`src/rtl/rcas_acc_32bit.sv`:
```
// rcas_acc_32bit: handshaked accumulator built on a 32-bit ripple-carry
// adder/subtractor (rcas_32bit, included in this file).
// Commands: LOAD, ADD, SUB, CLEAR. Each command passes through IDLE -> EXEC -> RESP.
// Optional feature macro: RCAS_ACC_STICKY_EN builds the sticky overflow register.
// When the macro is not defined, ovf_sticky is tied to 0.

module rcas_32bit (
    input  logic [31:0] a,
    input  logic [31:0] b,
    input  logic        sel,
    input  logic        c_in,
    output logic [31:0] sum,
    output logic        c_out
);

    // Bit-serial ripple chain; sel inverts b so that sel=1 with c_in=1 gives a - b
    always_comb begin : ripple_chain
        logic carry_v;
        logic b_bit_v;
        carry_v = c_in;
        b_bit_v = 1'b0;
        sum     = 32'h0000_0000;
        for (int i = 0; i < 32; i++) begin
            b_bit_v = b[i] ^ sel;
            sum[i]  = a[i] ^ b_bit_v ^ carry_v;
            carry_v = (a[i] & b_bit_v) | (carry_v & (a[i] ^ b_bit_v));
        end
        c_out = carry_v;
    end

endmodule

module rcas_acc_32bit #(
    parameter logic [31:0] ACC_INIT = 32'h0000_0000
) (
    input  logic        clk,
    input  logic        rst_n,
    input  logic        in_valid,
    output logic        in_ready,
    input  logic [1:0]  op,
    input  logic [31:0] operand,
    output logic        out_valid,
    input  logic        out_ready,
    output logic [31:0] acc,
    output logic        c_out,
    output logic        ovf,
    output logic        zero,
    output logic        ovf_sticky
);

    localparam logic [1:0] OP_LOAD  = 2'b00;
    localparam logic [1:0] OP_ADD   = 2'b01;
    localparam logic [1:0] OP_SUB   = 2'b10;
    localparam logic [1:0] OP_CLEAR = 2'b11;

    typedef enum logic [1:0] {
        ST_IDLE = 2'b00,
        ST_EXEC = 2'b01,
        ST_RESP = 2'b10
    } state_t;

    state_t      state_r;
    logic [1:0]  op_r;
    logic [31:0] operand_r;
    logic [31:0] acc_r;
    logic        c_out_r;
    logic        ovf_r;
    logic        zero_r;
    logic        out_valid_r;

    logic        sub_s;
    logic [31:0] sum_s;
    logic        carry_s;
    logic [31:0] acc_next_s;
    logic        c_next_s;
    logic        ovf_next_s;

    // Signed overflow from operand and result sign bits. For subtraction, the
    // operands must differ in sign for the result to overflow.
    function automatic logic calc_ovf(input logic is_sub, input logic a_msb,
                                      input logic b_msb, input logic r_msb);
        logic res_v;
        if (is_sub) begin
            res_v = (a_msb != b_msb) && (r_msb != a_msb);
        end else begin
            res_v = (a_msb == b_msb) && (r_msb != a_msb);
        end
        return res_v;
    endfunction

    assign sub_s = (op_r == OP_SUB);

    rcas_32bit u_rcas (
        .a     (acc_r),
        .b     (operand_r),
        .sel   (sub_s),
        .c_in  (sub_s),
        .sum   (sum_s),
        .c_out (carry_s)
    );

    // Select the new accumulator value and flags for the latched command
    always_comb begin
        acc_next_s = acc_r;
        c_next_s   = 1'b0;
        ovf_next_s = 1'b0;
        case (op_r)
            OP_LOAD: begin
                acc_next_s = operand_r;
            end
            OP_ADD, OP_SUB: begin
                acc_next_s = sum_s;
                c_next_s   = carry_s;
                ovf_next_s = calc_ovf(sub_s, acc_r[31], operand_r[31], sum_s[31]);
            end
            OP_CLEAR: begin
                acc_next_s = 32'h0000_0000;
            end
            default: begin
                acc_next_s = acc_r;
            end
        endcase
    end

    // Control FSM: command latch, accumulator/flag update and response handshake
    always_ff @(posedge clk) begin
        if (!rst_n) begin
            state_r     <= ST_IDLE;
            op_r        <= OP_LOAD;
            operand_r   <= 32'h0000_0000;
            acc_r       <= ACC_INIT;
            c_out_r     <= 1'b0;
            ovf_r       <= 1'b0;
            zero_r      <= (ACC_INIT == 32'h0000_0000);
            out_valid_r <= 1'b0;
        end else begin
            case (state_r)
                ST_IDLE: begin
                    if (in_valid) begin
                        op_r      <= op;
                        operand_r <= operand;
                        state_r   <= ST_EXEC;
                    end else begin
                        state_r   <= ST_IDLE;
                    end
                end
                ST_EXEC: begin
                    acc_r       <= acc_next_s;
                    c_out_r     <= c_next_s;
                    ovf_r       <= ovf_next_s;
                    zero_r      <= (acc_next_s == 32'h0000_0000);
                    out_valid_r <= 1'b1;
                    state_r     <= ST_RESP;
                end
                ST_RESP: begin
                    if (out_ready) begin
                        out_valid_r <= 1'b0;
                        state_r     <= ST_IDLE;
                    end else begin
                        state_r     <= ST_RESP;
                    end
                end
                default: begin
                    out_valid_r <= 1'b0;
                    state_r     <= ST_IDLE;
                end
            endcase
        end
    end

`ifdef RCAS_ACC_STICKY_EN
    logic ovf_sticky_r;

    // Sticky overflow: set by any overflowing EXEC, cleared only by CLEAR or reset
    always_ff @(posedge clk) begin
        if (!rst_n) begin
            ovf_sticky_r <= 1'b0;
        end else if (state_r == ST_EXEC) begin
            if (op_r == OP_CLEAR) begin
                ovf_sticky_r <= 1'b0;
            end else begin
                ovf_sticky_r <= ovf_sticky_r | ovf_next_s;
            end
        end else begin
            ovf_sticky_r <= ovf_sticky_r;
        end
    end

    assign ovf_sticky = ovf_sticky_r;
`else
    assign ovf_sticky = 1'b0;
`endif

    // in_ready is forced low while reset is asserted
    assign in_ready  = (state_r == ST_IDLE) & rst_n;
    assign out_valid = out_valid_r;
    assign acc       = acc_r;
    assign c_out     = c_out_r;
    assign ovf       = ovf_r;
    assign zero      = zero_r;

endmodule

```
`config.mk`:
```
export PLATFORM = ihp-sg13g2
export DESIGN_NAME = rcas_acc_32bit
export DESIGN_NICKNAME = d
export VERILOG_FILES = /design/src/rtl/rcas_acc_32bit.sv
export SDC_FILE = /design/constraint.sdc
export NUM_CORES = 1
export LEC_CHECK = 0
export BUFFER_PORTS_ARGS = -buffer_cell sg13g2_buf_2
export CORE_ASPECT_RATIO = 0.5
export CORE_UTILIZATION = 57
export CTS_BUF_LIST = sg13g2_buf_4
export DETAILED_ROUTE_END_ITERATION = 8
export GPL_ROUTABILITY_DRIVEN = 0
export PLACE_DENSITY = 0.8
export SLEW_MARGIN = 20
export SYNTH_ARGS = -nofsm -noshare
export SYNTH_HDL_FRONTEND = slang
export SYNTH_SLANG_ARGS = --single-unit
```
`constraint.sdc`:
```
create_clock -name clk -period 2.7 [get_ports clk]
set_input_delay 0.135 -clock clk [delete_from_list [all_inputs] [get_ports clk]]
set_output_delay 0.135 -clock clk [all_outputs]
set_load 0.01 [all_outputs]
```
==> results of run 1 <==
==> layout make-up <==
type,count,area [sq um]
clock buffer,17,247
clock inverter,8,43.5
fill,1134,5950
inverter,51,279
multi-input combinational,902,9130
sequential,72,3530
tie,73,530
timing repair buffer,434,3670
==> synthesized netlist by cell type, drive strengths merged <==
| library cell | instances |
|---|---|
| nor3 | 41 |
| or2 | 15 |
| or4 | 8 |
| a21oi | 118 |
| nor2b | 16 |
| xnor2 | 59 |
| and2 | 16 |
| tiehi | 1 |
| a221oi | 33 |
| nand3 | 67 |
| nand3b | 8 |
| a21o | 30 |
| xor2 | 19 |
| and3 | 8 |
| a22oi | 34 |
| or3 | 9 |
| dfrbpq | 72 |
| o21ai | 83 |
| nand4 | 13 |
| nand2b | 26 |
| and4 | 6 |
| nor4 | 11 |
| mux2 | 27 |
| nor2 | 136 |
| tielo | 1 |
| inv | 51 |
| nand2 | 119 |
| buf | 133 |
==> power groups by stage <==
stage | Combinational (uW) | Sequential (uW) | Clock (uW)
4_1_cts | 774 | 1560 | 549
5_1_grt | 900 | 1560 | 602
3_3_place_gp | 708 | 1570 | 0
3_5_place_dp | 736 | 1580 | 0
6_report | 819 | 1560 | 540
2_1_floorplan | 521 | 1550 | 0
==> worst reg2reg max path: stages (launching register included) <==
cell      delay [ns]
dfrbpq_2        0.20
nand2b_2        0.12
buf_4           0.09
buf_8           0.08
a22oi_1         0.13
nand4_1         0.19
nand4_1         0.12
buf_2           0.11
buf_1           0.08
and2_1          0.11
xnor2_1         0.14
mux2_1          0.20
a22oi_1         0.11
nand4_1         0.13
or4_1           0.24
a221oi_1        0.13
nand4_1         0.16
or4_1           0.27
nor4_2          0.13
and4_1          0.17
a21o_1          0.10
==> kinds of logic (layout without fill, tap and decap cells) <==
group                     count (synthesis)  in the layout  synth area share, %
other                                     2             73                0.104
muxes                                    27             27                 3.52
AOI/OAI and AO/OA                       298            298                 22.0
and+or+nand+nor                         499            499                 30.9
xor gates and xnor gates                 78             78                 8.13
buffers and inverters                   184            510                 10.0
DFF                                      72             72                 25.3
==> sequential cells by signal, summed over array words and instances (netlist names) <==
| name | flops |
|---|---|
| zero | 1 |
| op_r | 2 |
| acc | 32 |
| out_valid | 1 |
| c_out | 1 |
| ovf | 1 |
| operand_r | 32 |
| state_r | 2 |
==> layer usage <==
| layer | global-route usage (%) | routed length, um |
|---|---|---|
| Metal2 | 31.4 | 18100 |
| Metal3 | 19.4 | 15000 |
| Metal4 | 0.862 | 2900 |
| Metal5 | 0 | 116 |
==> repair_timing <==
action | CTS | global route
gates resized for setup | 26 | 14
hold endpoints to repair | 18 | 12
setup buffers | 26 | 15
endpoints found under the setup margin | 9 | 14
pin swaps | 31 | 27
hold buffers | 18 | 12
==> per-stage QoR <==
step	power, uW	setup slack, ns	area (sq um)
6_report	2920	-0.440	17400
5_1_grt	3070	-0.546	17400
4_1_cts	2880	-0.252	17000
3_5_place_dp	2310	-0.347	16100
3_3_place_gp	2280	-0.294	16100
2_1_floorplan	2070	-0.0653	14400
==> worst paths after layout <==
kind / endpoint / slack, ns
worst max-delay path: zero / -0.44
worst min-delay path: operand_r[5] / 0.03
worst max register to register: zero / -0.44
worst min register to register: c_out / 0.31
==> key figures, run 1 <==
Timing
  • Worst relative slew slack: around four fifths
  • PnR worst setup slack: -0.440 ns
  • Fmax: 318 MHz
  • Fin. max-slew vios: 0
  • Sum Neg Setup Slack: -2.12 ns
  • RSZ-0062 raised after global routing: yes
  • Final Critical Period: roughly 3.1 ns
  • Period utilization: 116%
  • Max-fanout violation count: 1
  • Clock Skew: 0.00918 ns
  • Worst Hold Slack: 0.0314 ns
  • Worst slew pin tran: 0.462 ns
  • Final-report setup violation count: 9
  • Final Hold Vio Count: 0

Pwr
  • Part of the power in the clock network: 18.5%
  • Comb pwr share: between 20% and 30%
  • Peak supply drop: 2950 uV
  • Sw Pwr: roughly 820 uW
  • Static leakage: 0.465 uW
  • Sequential Power Share: 53.5%
  • Power Density: ~170 mW/mm^2
  • Internal power: 2100 uW
  • Sw Share: 28.1%

Die
  • Core ar.: ~0.023 sq mm
  • Die ar.: approximately 0.037 sq mm
  • DIE HEIGHT: about 150 um
  • Die width: 256 um
  • Initial Util: 59.6%
  • Row cnt: 28
  • Tap Cells: 0
  • IO Pins: 76

Layout
  • Final nets: 1,589
  • Antenna diodes: 0
  • Post-route insts no fill: 1,557
  • Most frequent cells in the layout: buf_1, nor2_1, nand2_1
  • Share of cells above drive strength 1: 9.96%
  • Final Core Density: 74.6%
  • Most common cell after layout, fill and taps aside: buf_1
  • Synthesis-to-finish area growth: 25.1%

Route
  • First-pass iteration count of the detailed router: 5
  • Starting DRT DRC Count: just over 1,000
  • Antenna-violating nets left: 0
  • DRC viols: 0
  • Per-cell routed wire length: 23.2 um
  • Avg Vias per Cell: 6.13
  • Routed WL: 36.1 mm
  • Via count: between 9,000 and 10,000

Setup path
  • CP Max Fanout: 4
  • Crit Path Category: reg -> reg
  • Slowest CP cell: or4_1
  • Crit path buf inv count: 4
  • Cells on worst reg2reg path: 20
  • Max incr delay on CP: 0.27 ns
  • Crit path top cell by count: nand4_1
  • CP Launch Type: flop
  • Required time of the critical path: about 2.9 ns
  • Worst reg2reg path startpoint: op_r[0]
  • Cell Chain, Critical Path: nand2b_2 > buf_4 > buf_8 > a22oi_1 > nand4_1 > nand4_1 > buf_2 > buf_1 > and2_1 > xnor2_1 > mux2_1 > a22oi_1 > nand4_1 > or4_1 > a221oi_1 > nand4_1 > or4_1 > nor4_2 > and4_1 > a21o_1
  • Arr. time, crit path: 3.32 ns
  • CP Launch Point: op_r[0]
  • Critical Path Stages: 20
  • Crit end category: flop
  • Cell family with the largest share of critical-path delay: simple AND/OR/NAND/NOR gates

Place
  • DP Cell Count: about 1,500
  • Detailed-placement wirelength estimate: 27.7 mm
  • Port buffer count: 74

Clock tree
  • Clk sinks: 72
  • Clock Latency Late Sink: 0.30 ns
  • CTS root buffer: buf_4
  • Clock tree buffer depth: 2
  • H-tree levels: 4
  • CTS tree: done
  • Clock slew seen by the registers of the worst setup and hold paths: approximately 0.05 ns
  • TritonCTS Buffers: 17

Outcome
  • Violated checks: max-fanout violations, negative setup slack
  • Result of the run: complete, but fails checks

Global route
  • Vias in the first global route: 8,994
  • Antenna violations before repair: 0
  • Grt ovf: 0
  • Global Route Usage Sum: 12.6%
  • First-pass GRT wire length: 57.0 mm
  • Largest net degree at the start of global routing: 17

Synthesis
  • Library cells used by synthesis: 38
  • Seq/Total Area, Yosys: 25.3%
  • Post-Synthesis Cells: 1,160
  • Syn avg cell area: 12.0 sq um
  • Dominant cell type by area after synthesis: dfrbpq_1
  • Seq cells post-synth: 72
  • Top cell type's share of synthesized area: 25.3%
  • Syn Std Cell Area: roughly 0.014 sq mm
  • Synth area leaders: dfrbpq_1, a21oi_1, nor2_1
  • Yosys warnings: 1

Worst hold path
  • Hold Startpoint: operand[5]
  • Worst Hold Class: in -> reg
  • Hold path depth: 3

Run
  • Number of max-cap violations: 0
Note: power is estimated with default switching activity, not from simulation.
==> run 2, diff against run 1 <==
- CORE_UTILIZATION: 57 -> 63
- PLACE_DENSITY: 0.8 -> 0.84
- clock period: 2.7 -> 3.28 ns (I/O delays scaled with it)
==> run 2 against run 1 <==
The flow finishes with violations (max-fanout violations). Worst hold slack gained 0.0049 ns. Core utilization shrank 2.4 points. Register-to-register slack gained 0.54 ns. Wire length shrank 9.7%. Cell count shrank 14%. Global-route usage shrank 0.20 points. Via count shrank 7.6%. Highest routed layer unchanged.
==> key figures, run 2 (synthesis results as in run 1) <==
Outcome
  • Result of the run: complete, but fails checks (unchanged)
  • Violated checks: max-fanout violations (was max-fanout violations, negative setup slack)

Setup path
  • Required time of the critical path: 3.46 ns (was 2.88 ns)
  • Crit Path Category: reg -> reg (unchanged)
  • Cell Chain, Critical Path: nand2b_2 > buf_2 > buf_1 > a21oi_1 > a221oi_1 > or3_1 > o21ai_1 > or4_1 > a221oi_1 > buf_2 > nor3_2 > o21ai_1 > a221oi_1 > buf_2 > buf_1 > a21oi_2 > a21oi_2 > or2_1 > a21o_1 > a221oi_1 > a21o_1 (was nand2b_2 > buf_4 > buf_8 > a22oi_1 > nand4_1 > nand4_1 > buf_2 > buf_1 > and2_1 > xnor2_1 > mux2_1 > a22oi_1 > nand4_1 > or4_1 > a221oi_1 > nand4_1 > or4_1 > nor4_2 > and4_1 > a21o_1)
  • Max incr delay on CP: 0.32 ns (was 0.27 ns)
  • Crit path top cell by count: a221oi_1 (was nand4_1)
  • Slowest CP cell: or4_1 (unchanged)
  • Arr. time, crit path: 3.35 ns (was 3.32 ns)
  • R2r setup slk: 0.10 ns (was -0.44 ns)
  • CP Max Fanout: 6 (was 4)
  • Worst reg2reg path startpoint: op_r[0] (unchanged)
  • Crit path buf inv count: 5 (was 4)
  • Cell family with the largest share of critical-path delay: compound AO/OA/AOI/OAI gates (was simple AND/OR/NAND/NOR gates)
  • CP Launch Type: flop (unchanged)
  • Crit end category: flop (unchanged)
  • Critical Path Stages: 21 (was 20)
  • R2R Path End: zero (unchanged)
  • Cells on worst reg2reg path: 21 (was 20)

Pwr
  • Comb pwr share: 24.7% (was 28.1%)
  • Sw Pwr: 628 uW (was 821 uW)
  • Sw Share: 27.4% (was 28.1%)
  • Static leakage: 0.437 uW (was 0.465 uW)
  • Internal power: 1660 uW (was 2100 uW)
  • Part of the power in the clock network: 18.9% (was 18.5%)
  • Peak supply drop: 1980 uV (was 2950 uV)
  • Sequential Power Share: 56.4% (was 53.5%)
  • Power Density: 148 mW/mm^2 (was 168 mW/mm^2)

Worst hold path
  • Worst Hold Class: in -> reg (unchanged)
  • Hold Path Sink: operand_r[30] (was operand_r[5])
  • Hold Startpoint: operand[30] (was operand[5])
  • Hold path depth: 3 (unchanged)

Layout
  • Antenna diodes: 0 (unchanged)
  • Most frequent cells in the layout: nor2_1, buf_1, nand2_1 (was buf_1, nor2_1, nand2_1)
  • FF/Latch Area: 0.00353 sq mm (about the same)
  • Share of cells above drive strength 1: 8.87% (was 9.96%)
  • Most common cell after layout, fill and taps aside: nor2_1 (was buf_1)
  • Final nets: 1,373 (was 1,589)
  • Synthesis-to-finish area growth: 10.8% (was 25.1%)
  • # fillers: 1,102 (was 1,134)
  • Multi-input gate area: 0.00901 sq mm (was 0.00913 sq mm)

Timing
  • Worst slew pin tran: 0.333 ns (was 0.462 ns)
  • Worst relative slew slack: 86.7% (was 81.6%)
  • Period utilization: 96.8% (was 116%)
  • Fmax: 315 MHz (was 318 MHz)
  • Sum Neg Setup Slack: 0 ns (was -2.12 ns)
  • Final Hold Vio Count: 0 (unchanged)
  • Fin. max-slew vios: 0 (unchanged)
  • Final Critical Period: 3.18 ns (was 3.14 ns)
  • Worst Hold Slack: 0.0363 ns (was 0.0314 ns)
  • Clock Skew: 0.0112 ns (was 0.00918 ns)
  • Final-report setup violation count: 0 (was 9)
  • Max-fanout violation count: 1 (unchanged)

Global route
  • Largest net degree at the start of global routing: 17 (unchanged)
  • Global Route Usage Sum: 12.4% (was 12.6%)
  • Antenna violations before repair: 0 (unchanged)
  • First-pass GRT wire length: 51.2 mm (was 57.0 mm)
  • Grt ovf: 0 (unchanged)
  • Vias in the first global route: 8,169 (was 8,994)

Clock tree
  • Clock slew seen by the registers of the worst setup and hold paths: 0.05 ns (about the same)
  • H-tree levels: 4 (unchanged)
  • TritonCTS Buffers: 17 (unchanged)
  • CTS root buffer: buf_4 (unchanged)
  • Clock tree buffer depth: 2 (unchanged)
  • Clock Latency Late Sink: 0.30 ns (about the same)
  • CTS tree: done (unchanged)
  • Clk sinks: 72 (unchanged)

Die
  • Row cnt: 27 (was 28)
  • Initial Util: 65.1% (was 59.6%)
  • Core ar.: 0.0214 sq mm (was 0.0234 sq mm)
  • DIE HEIGHT: 140 um (was 146 um)
  • IO Pins: 76 (unchanged)
  • Die width: 245 um (was 256 um)
  • Tap Cells: 0 (unchanged)
  • Die ar.: 0.0344 sq mm (was 0.0373 sq mm)

Route
  • Antenna-violating nets left: 0 (unchanged)
  • Starting DRT DRC Count: 1,048 (was 1,012)
  • Avg Vias per Cell: 6.58 (was 6.13)
  • DRC viols: 0 (unchanged)
  • Via count: 8,821 (was 9,542)
  • Per-cell routed wire length: 24.3 um (was 23.2 um)
  • Routed WL: 32.6 mm (was 36.1 mm)
  • First-pass iteration count of the detailed router: 5 (unchanged)

Place
  • Port buffer count: 74 (unchanged)
  • Detailed-placement wirelength estimate: 25.5 mm (was 27.7 mm)

Run
  • Number of max-cap violations: 0 (unchanged)
run 2: how the worst max path moves through the flow:
stage / start / to / slack, ns
6_report: op_r[0] / zero / 0.10
5_1_grt: op_r[0] / zero / -0.07
4_1_cts: op_r[0] / zero / 0.01
3_5_place_dp: op_r[0] / zero / -0.07
3_3_place_gp: op_r[0] / zero / 0.01
2_1_floorplan: op_r[0] / zero / 0.50
run 2: layout make-up:
cell class / count / area share [%]
clock buffer: 17 / 1.60
sequential: 72 / 22.9
multi-input combinational: 902 / 58.4
timing repair buffer: 218 / 11.7
inverter: 51 / 1.81
tie: 73 / 3.43
clock inverter: 8 / 0.282
run 2: worst min-delay path, delay by kind of cell:
family / cells / cell delay, ns
AOI/OAI and AO/OA: 1 / 0.05
buffers and inverters: 1 / 0.06
and+or+nand+nor: 1 / 0.03
run 2: metal layers:
| metal | vias to the layer above | GRT usage, % | wire length, um |
|---|---|---|---|
| Metal1 | 4302 | - | - |
| Metal2 | 3912 | 30.9 | 15600 |
| Metal3 | 575 | 19.1 | 14000 |
| Metal4 | 32 | 0.940 | 2760 |
| Metal5 | - | 0.0996 | 266 |
run 2: metrics by stage:
stage               area (sq um)  util [%]  cells  total power [uW]  setup slack [ns]
finish                     15400      72.1   1341              2290             0.104
floorplan                  14400         -   1231              1700             0.498
CTS                        15200      70.8   1316              2270            0.0113
global route               15400      72.1   1341              2400           -0.0664
detailed placement         14800      69.3   1286              1840           -0.0711
global placement           14800      69.3   1286              1820            0.0111
run 2: power groups by stage:
stage          combinational, uW  clock (uW)  sequential, uW
3_3_place_gp                 519           0            1300
6_report                     566         433            1290
3_5_place_dp                 538           0            1310
5_1_grt                      624         478            1300
4_1_cts                      541         439            1290
2_1_floorplan                429           0            1270
run 2: repair_timing:
item,in CTS,in global routing
setup buffers,5,20
hold buffers,0,5
pin swaps,3,20
gates resized for setup,0,9
cloned,0,0
setup endpoints to repair,2,6
endpoints found under the hold margin,0,5
==> run 3, diff against run 2 <==
- BUFFER_PORTS_ARGS: -buffer_cell sg13g2_buf_2 -> -buffer_cell sg13g2_buf_4
==> run 3 against run 2 <==
Highest routed layer unchanged. The flow still finishes with violations (max-fanout violations). Sequential power barely moved. Combinational power rose by 3.5%. Critical endpoint unchanged. Sequential share of layout area fell by 0.53 points. Largest power group unchanged. Setup slack improved by 0.019 ns.
==> key figures, run 3 (synthesis results as in run 1) <==
Timing
  • Final Critical Period: 3.16 ns (was 3.18 ns)
  • Clock Skew: 0.00929 ns (was 0.0112 ns)
  • Worst Hold Slack: 0.0393 ns (was 0.0363 ns)
  • Sum Neg Setup Slack: 0 ns (unchanged)
  • Worst slew pin tran: 0.408 ns (was 0.333 ns)
  • Final-report setup violation count: 0 (unchanged)
  • Period utilization: 96.2% (was 96.8%)
  • Fmax: 317 MHz (was 315 MHz)
  • Fin. max-slew vios: 0 (unchanged)
  • Final Hold Vio Count: 0 (unchanged)
  • Max-fanout violation count: 1 (unchanged)
  • Worst relative slew slack: 83.7% (was 86.7%)

Pwr
  • Power Density: 146 mW/mm^2 (was 148 mW/mm^2)
  • Sequential Power Share: 55.9% (was 56.4%)
  • Static leakage: 0.428 uW (was 0.437 uW)
  • Sw Pwr: 633 uW (was 628 uW)
  • Internal power: 1680 uW (was 1660 uW)
  • Sw Share: 27.4% (about the same)
  • Comb pwr share: 25.4% (was 24.7%)
  • Peak supply drop: 3820 uV (was 1980 uV)
  • Part of the power in the clock network: 18.7% (was 18.9%)

Clock tree
  • Clock slew seen by the registers of the worst setup and hold paths: 0.05 ns (about the same)
  • H-tree levels: 4 (unchanged)
  • Clock tree buffer depth: 2 (unchanged)
  • CTS tree: done (unchanged)
  • Clock Latency Late Sink: 0.30 ns (about the same)
  • TritonCTS Buffers: 17 (unchanged)
  • Clk sinks: 72 (unchanged)
  • CTS root buffer: buf_4 (unchanged)

Die
  • Initial Util: 65.1% (unchanged)
  • Die ar.: 0.0344 sq mm (unchanged)
  • Die width: 245 um (unchanged)
  • Core ar.: 0.0214 sq mm (unchanged)
  • IO Pins: 76 (unchanged)
  • Row cnt: 27 (unchanged)
  • Tap Cells: 0 (unchanged)
  • DIE HEIGHT: 140 um (unchanged)

Route
  • Via count: 8,873 (was 8,821)
  • Routed WL: 33.0 mm (was 32.6 mm)
  • Metal2 Wirelength: 15.9 mm (was 15.6 mm)
  • Metal3 WL post-DR: 14.2 mm (was 14.0 mm)
  • First-pass iteration count of the detailed router: 5 (unchanged)
  • Per-cell routed wire length: 24.7 um (was 24.3 um)
  • Starting DRT DRC Count: 968 (was 1,048)
  • DRC viols: 0 (unchanged)
  • Metal4 Wirelength: 2.74 mm (was 2.76 mm)
  • Avg Vias per Cell: 6.64 (was 6.58)
  • Antenna-violating nets left: 0 (unchanged)

Layout
  • Multi-input gate area: 0.00902 sq mm (was 0.00901 sq mm)
  • FF/Latch Area: 0.00353 sq mm (unchanged)
  • Synthesis-to-finish area growth: 13.5% (was 10.8%)
  • Most common cell after layout, fill and taps aside: nor2_1 (unchanged)
  • # fillers: 1,060 (was 1,102)
  • Share of cells above drive strength 1: 9.12% (was 8.87%)
  • Antenna diodes: 0 (unchanged)
  • Final nets: 1,369 (was 1,373)
  • Most frequent cells in the layout: nor2_1, buf_1, nand2_1 (unchanged)

Setup path
  • Crit end category: flop (unchanged)
  • Required time of the critical path: 3.45 ns (was 3.46 ns)
  • Slowest CP cell: dfrbpq_1 (was or4_1)
  • Crit Path Category: reg -> reg (unchanged)
  • Max incr delay on CP: 0.23 ns (was 0.32 ns)
  • CP Launch Type: flop (unchanged)
  • Cell Chain, Critical Path: nand2b_2 > a22oi_1 > nand4_1 > nand4_1 > buf_2 > and2_1 > xnor2_1 > mux2_1 > a22oi_1 > nand4_1 > or4_1 > a221oi_1 > nand4_1 > or4_1 > nor4_2 > and4_1 > a21o_1 (was nand2b_2 > buf_2 > buf_1 > a21oi_1 > a221oi_1 > or3_1 > o21ai_1 > or4_1 > a221oi_1 > buf_2 > nor3_2 > o21ai_1 > a221oi_1 > buf_2 > buf_1 > a21oi_2 > a21oi_2 > or2_1 > a21o_1 > a221oi_1 > a21o_1)
  • Cell family with the largest share of critical-path delay: simple AND/OR/NAND/NOR gates (was compound AO/OA/AOI/OAI gates)
  • Crit path buf inv count: 1 (was 5)
  • Crit path top cell by count: nand4_1 (was a221oi_1)
  • Arr. time, crit path: 3.33 ns (was 3.35 ns)
  • CP Max Fanout: 7 (was 6)

Global route
  • Grt ovf: 0 (unchanged)
  • Largest net degree at the start of global routing: 17 (unchanged)
  • Antenna violations before repair: 0 (unchanged)
  • Global Route Usage Sum: 12.5% (was 12.4%)
  • First-pass GRT wire length: 51.9 mm (was 51.2 mm)
  • Vias in the first global route: 8,258 (was 8,169)

Worst hold path
  • Worst Hold Class: in -> reg (unchanged)

Run
  • Number of max-cap violations: 0 (unchanged)

Outcome
  • Violated checks: max-fanout violations (unchanged)
  • Result of the run: complete, but fails checks (unchanged)

Place
  • Detailed-placement wirelength estimate: 25.7 mm (was 25.5 mm)
  • Port buffer count: 74 (unchanged)
[run 3: changes by cell type in the layout (fill, tap and decap cells not counted), sizes merged]
cell         delta
dlygate4sd3     -2
buf             -2
[run 3: power by group through the flow]
stage / Clock (uW) / Combinational (uW) / Sequential [uW]
after floorplan: 0 / 429 / 1270
after CTS: 444 / 562 / 1290
after detailed placement: 0 / 556 / 1310
after global routing: 478 / 643 / 1300
final: 433 / 586 / 1290
after global placement: 0 / 536 / 1300
[run 3: final timing paths]
path                  from            end  slack (ns)  depth (start not counted)
max                op_r[0]           zero        0.12                         17
min            operand[15]  operand_r[15]        0.04                          3
max reg2reg        op_r[0]           zero        0.12                         17
min reg2reg  operand_r[28]  operand_r[28]        0.31                          2
[run 3: metrics by stage]
step / total power (uW) / utilization [%] / std cells / worst slack, ns / instance area [sq um]
after floorplan: 1700 / - / 1231 / 0.498 / 14400
after global placement: 1840 / 71.2 / 1286 / -0.0122 / 15200
after detailed placement: 1860 / 71.2 / 1286 / -0.0632 / 15200
after CTS: 2300 / 72.7 / 1317 / 0.0167 / 15600
after global routing: 2420 / 73.8 / 1337 / -0.0728 / 15800
final: 2310 / 73.8 / 1337 / 0.123 / 15800
[run 3: repair_timing]
item	4_1_cts	5_1_grt
setup buffers	6	18
hold buffers	0	3
setup endpoints to repair	1	5
pin swaps	5	14
hold endpoints to repair	0	3
gates resized for setup	0	16
[run 3: area by class of cell]
cell class | count | share of cell area [%]
clock buffer | 17 | 1.56
clock inverter | 8 | 0.275
inverter | 51 | 1.77
multi-input combinational | 902 | 57.1
sequential | 72 | 22.3
tie | 73 | 3.35
timing repair buffer | 214 | 13.6
[run 3: per-layer routing]
layer / part of all wire (%) / track usage [%] / vias to the layer above
Metal2: 48 / 31.2 / 3971
Metal5: 0.47 / 0 / -
Metal4: 8.3 / 0.666 / 22
Metal3: 43 / 19.6 / 577
Metal1: - / - / 4303
[run 3: tightest hold or removal path, delay by kind of cell]
family,cells,cell delay (ns)
buf+inv,1,0.06
compound gates,1,0.05
simple gates,1,0.03
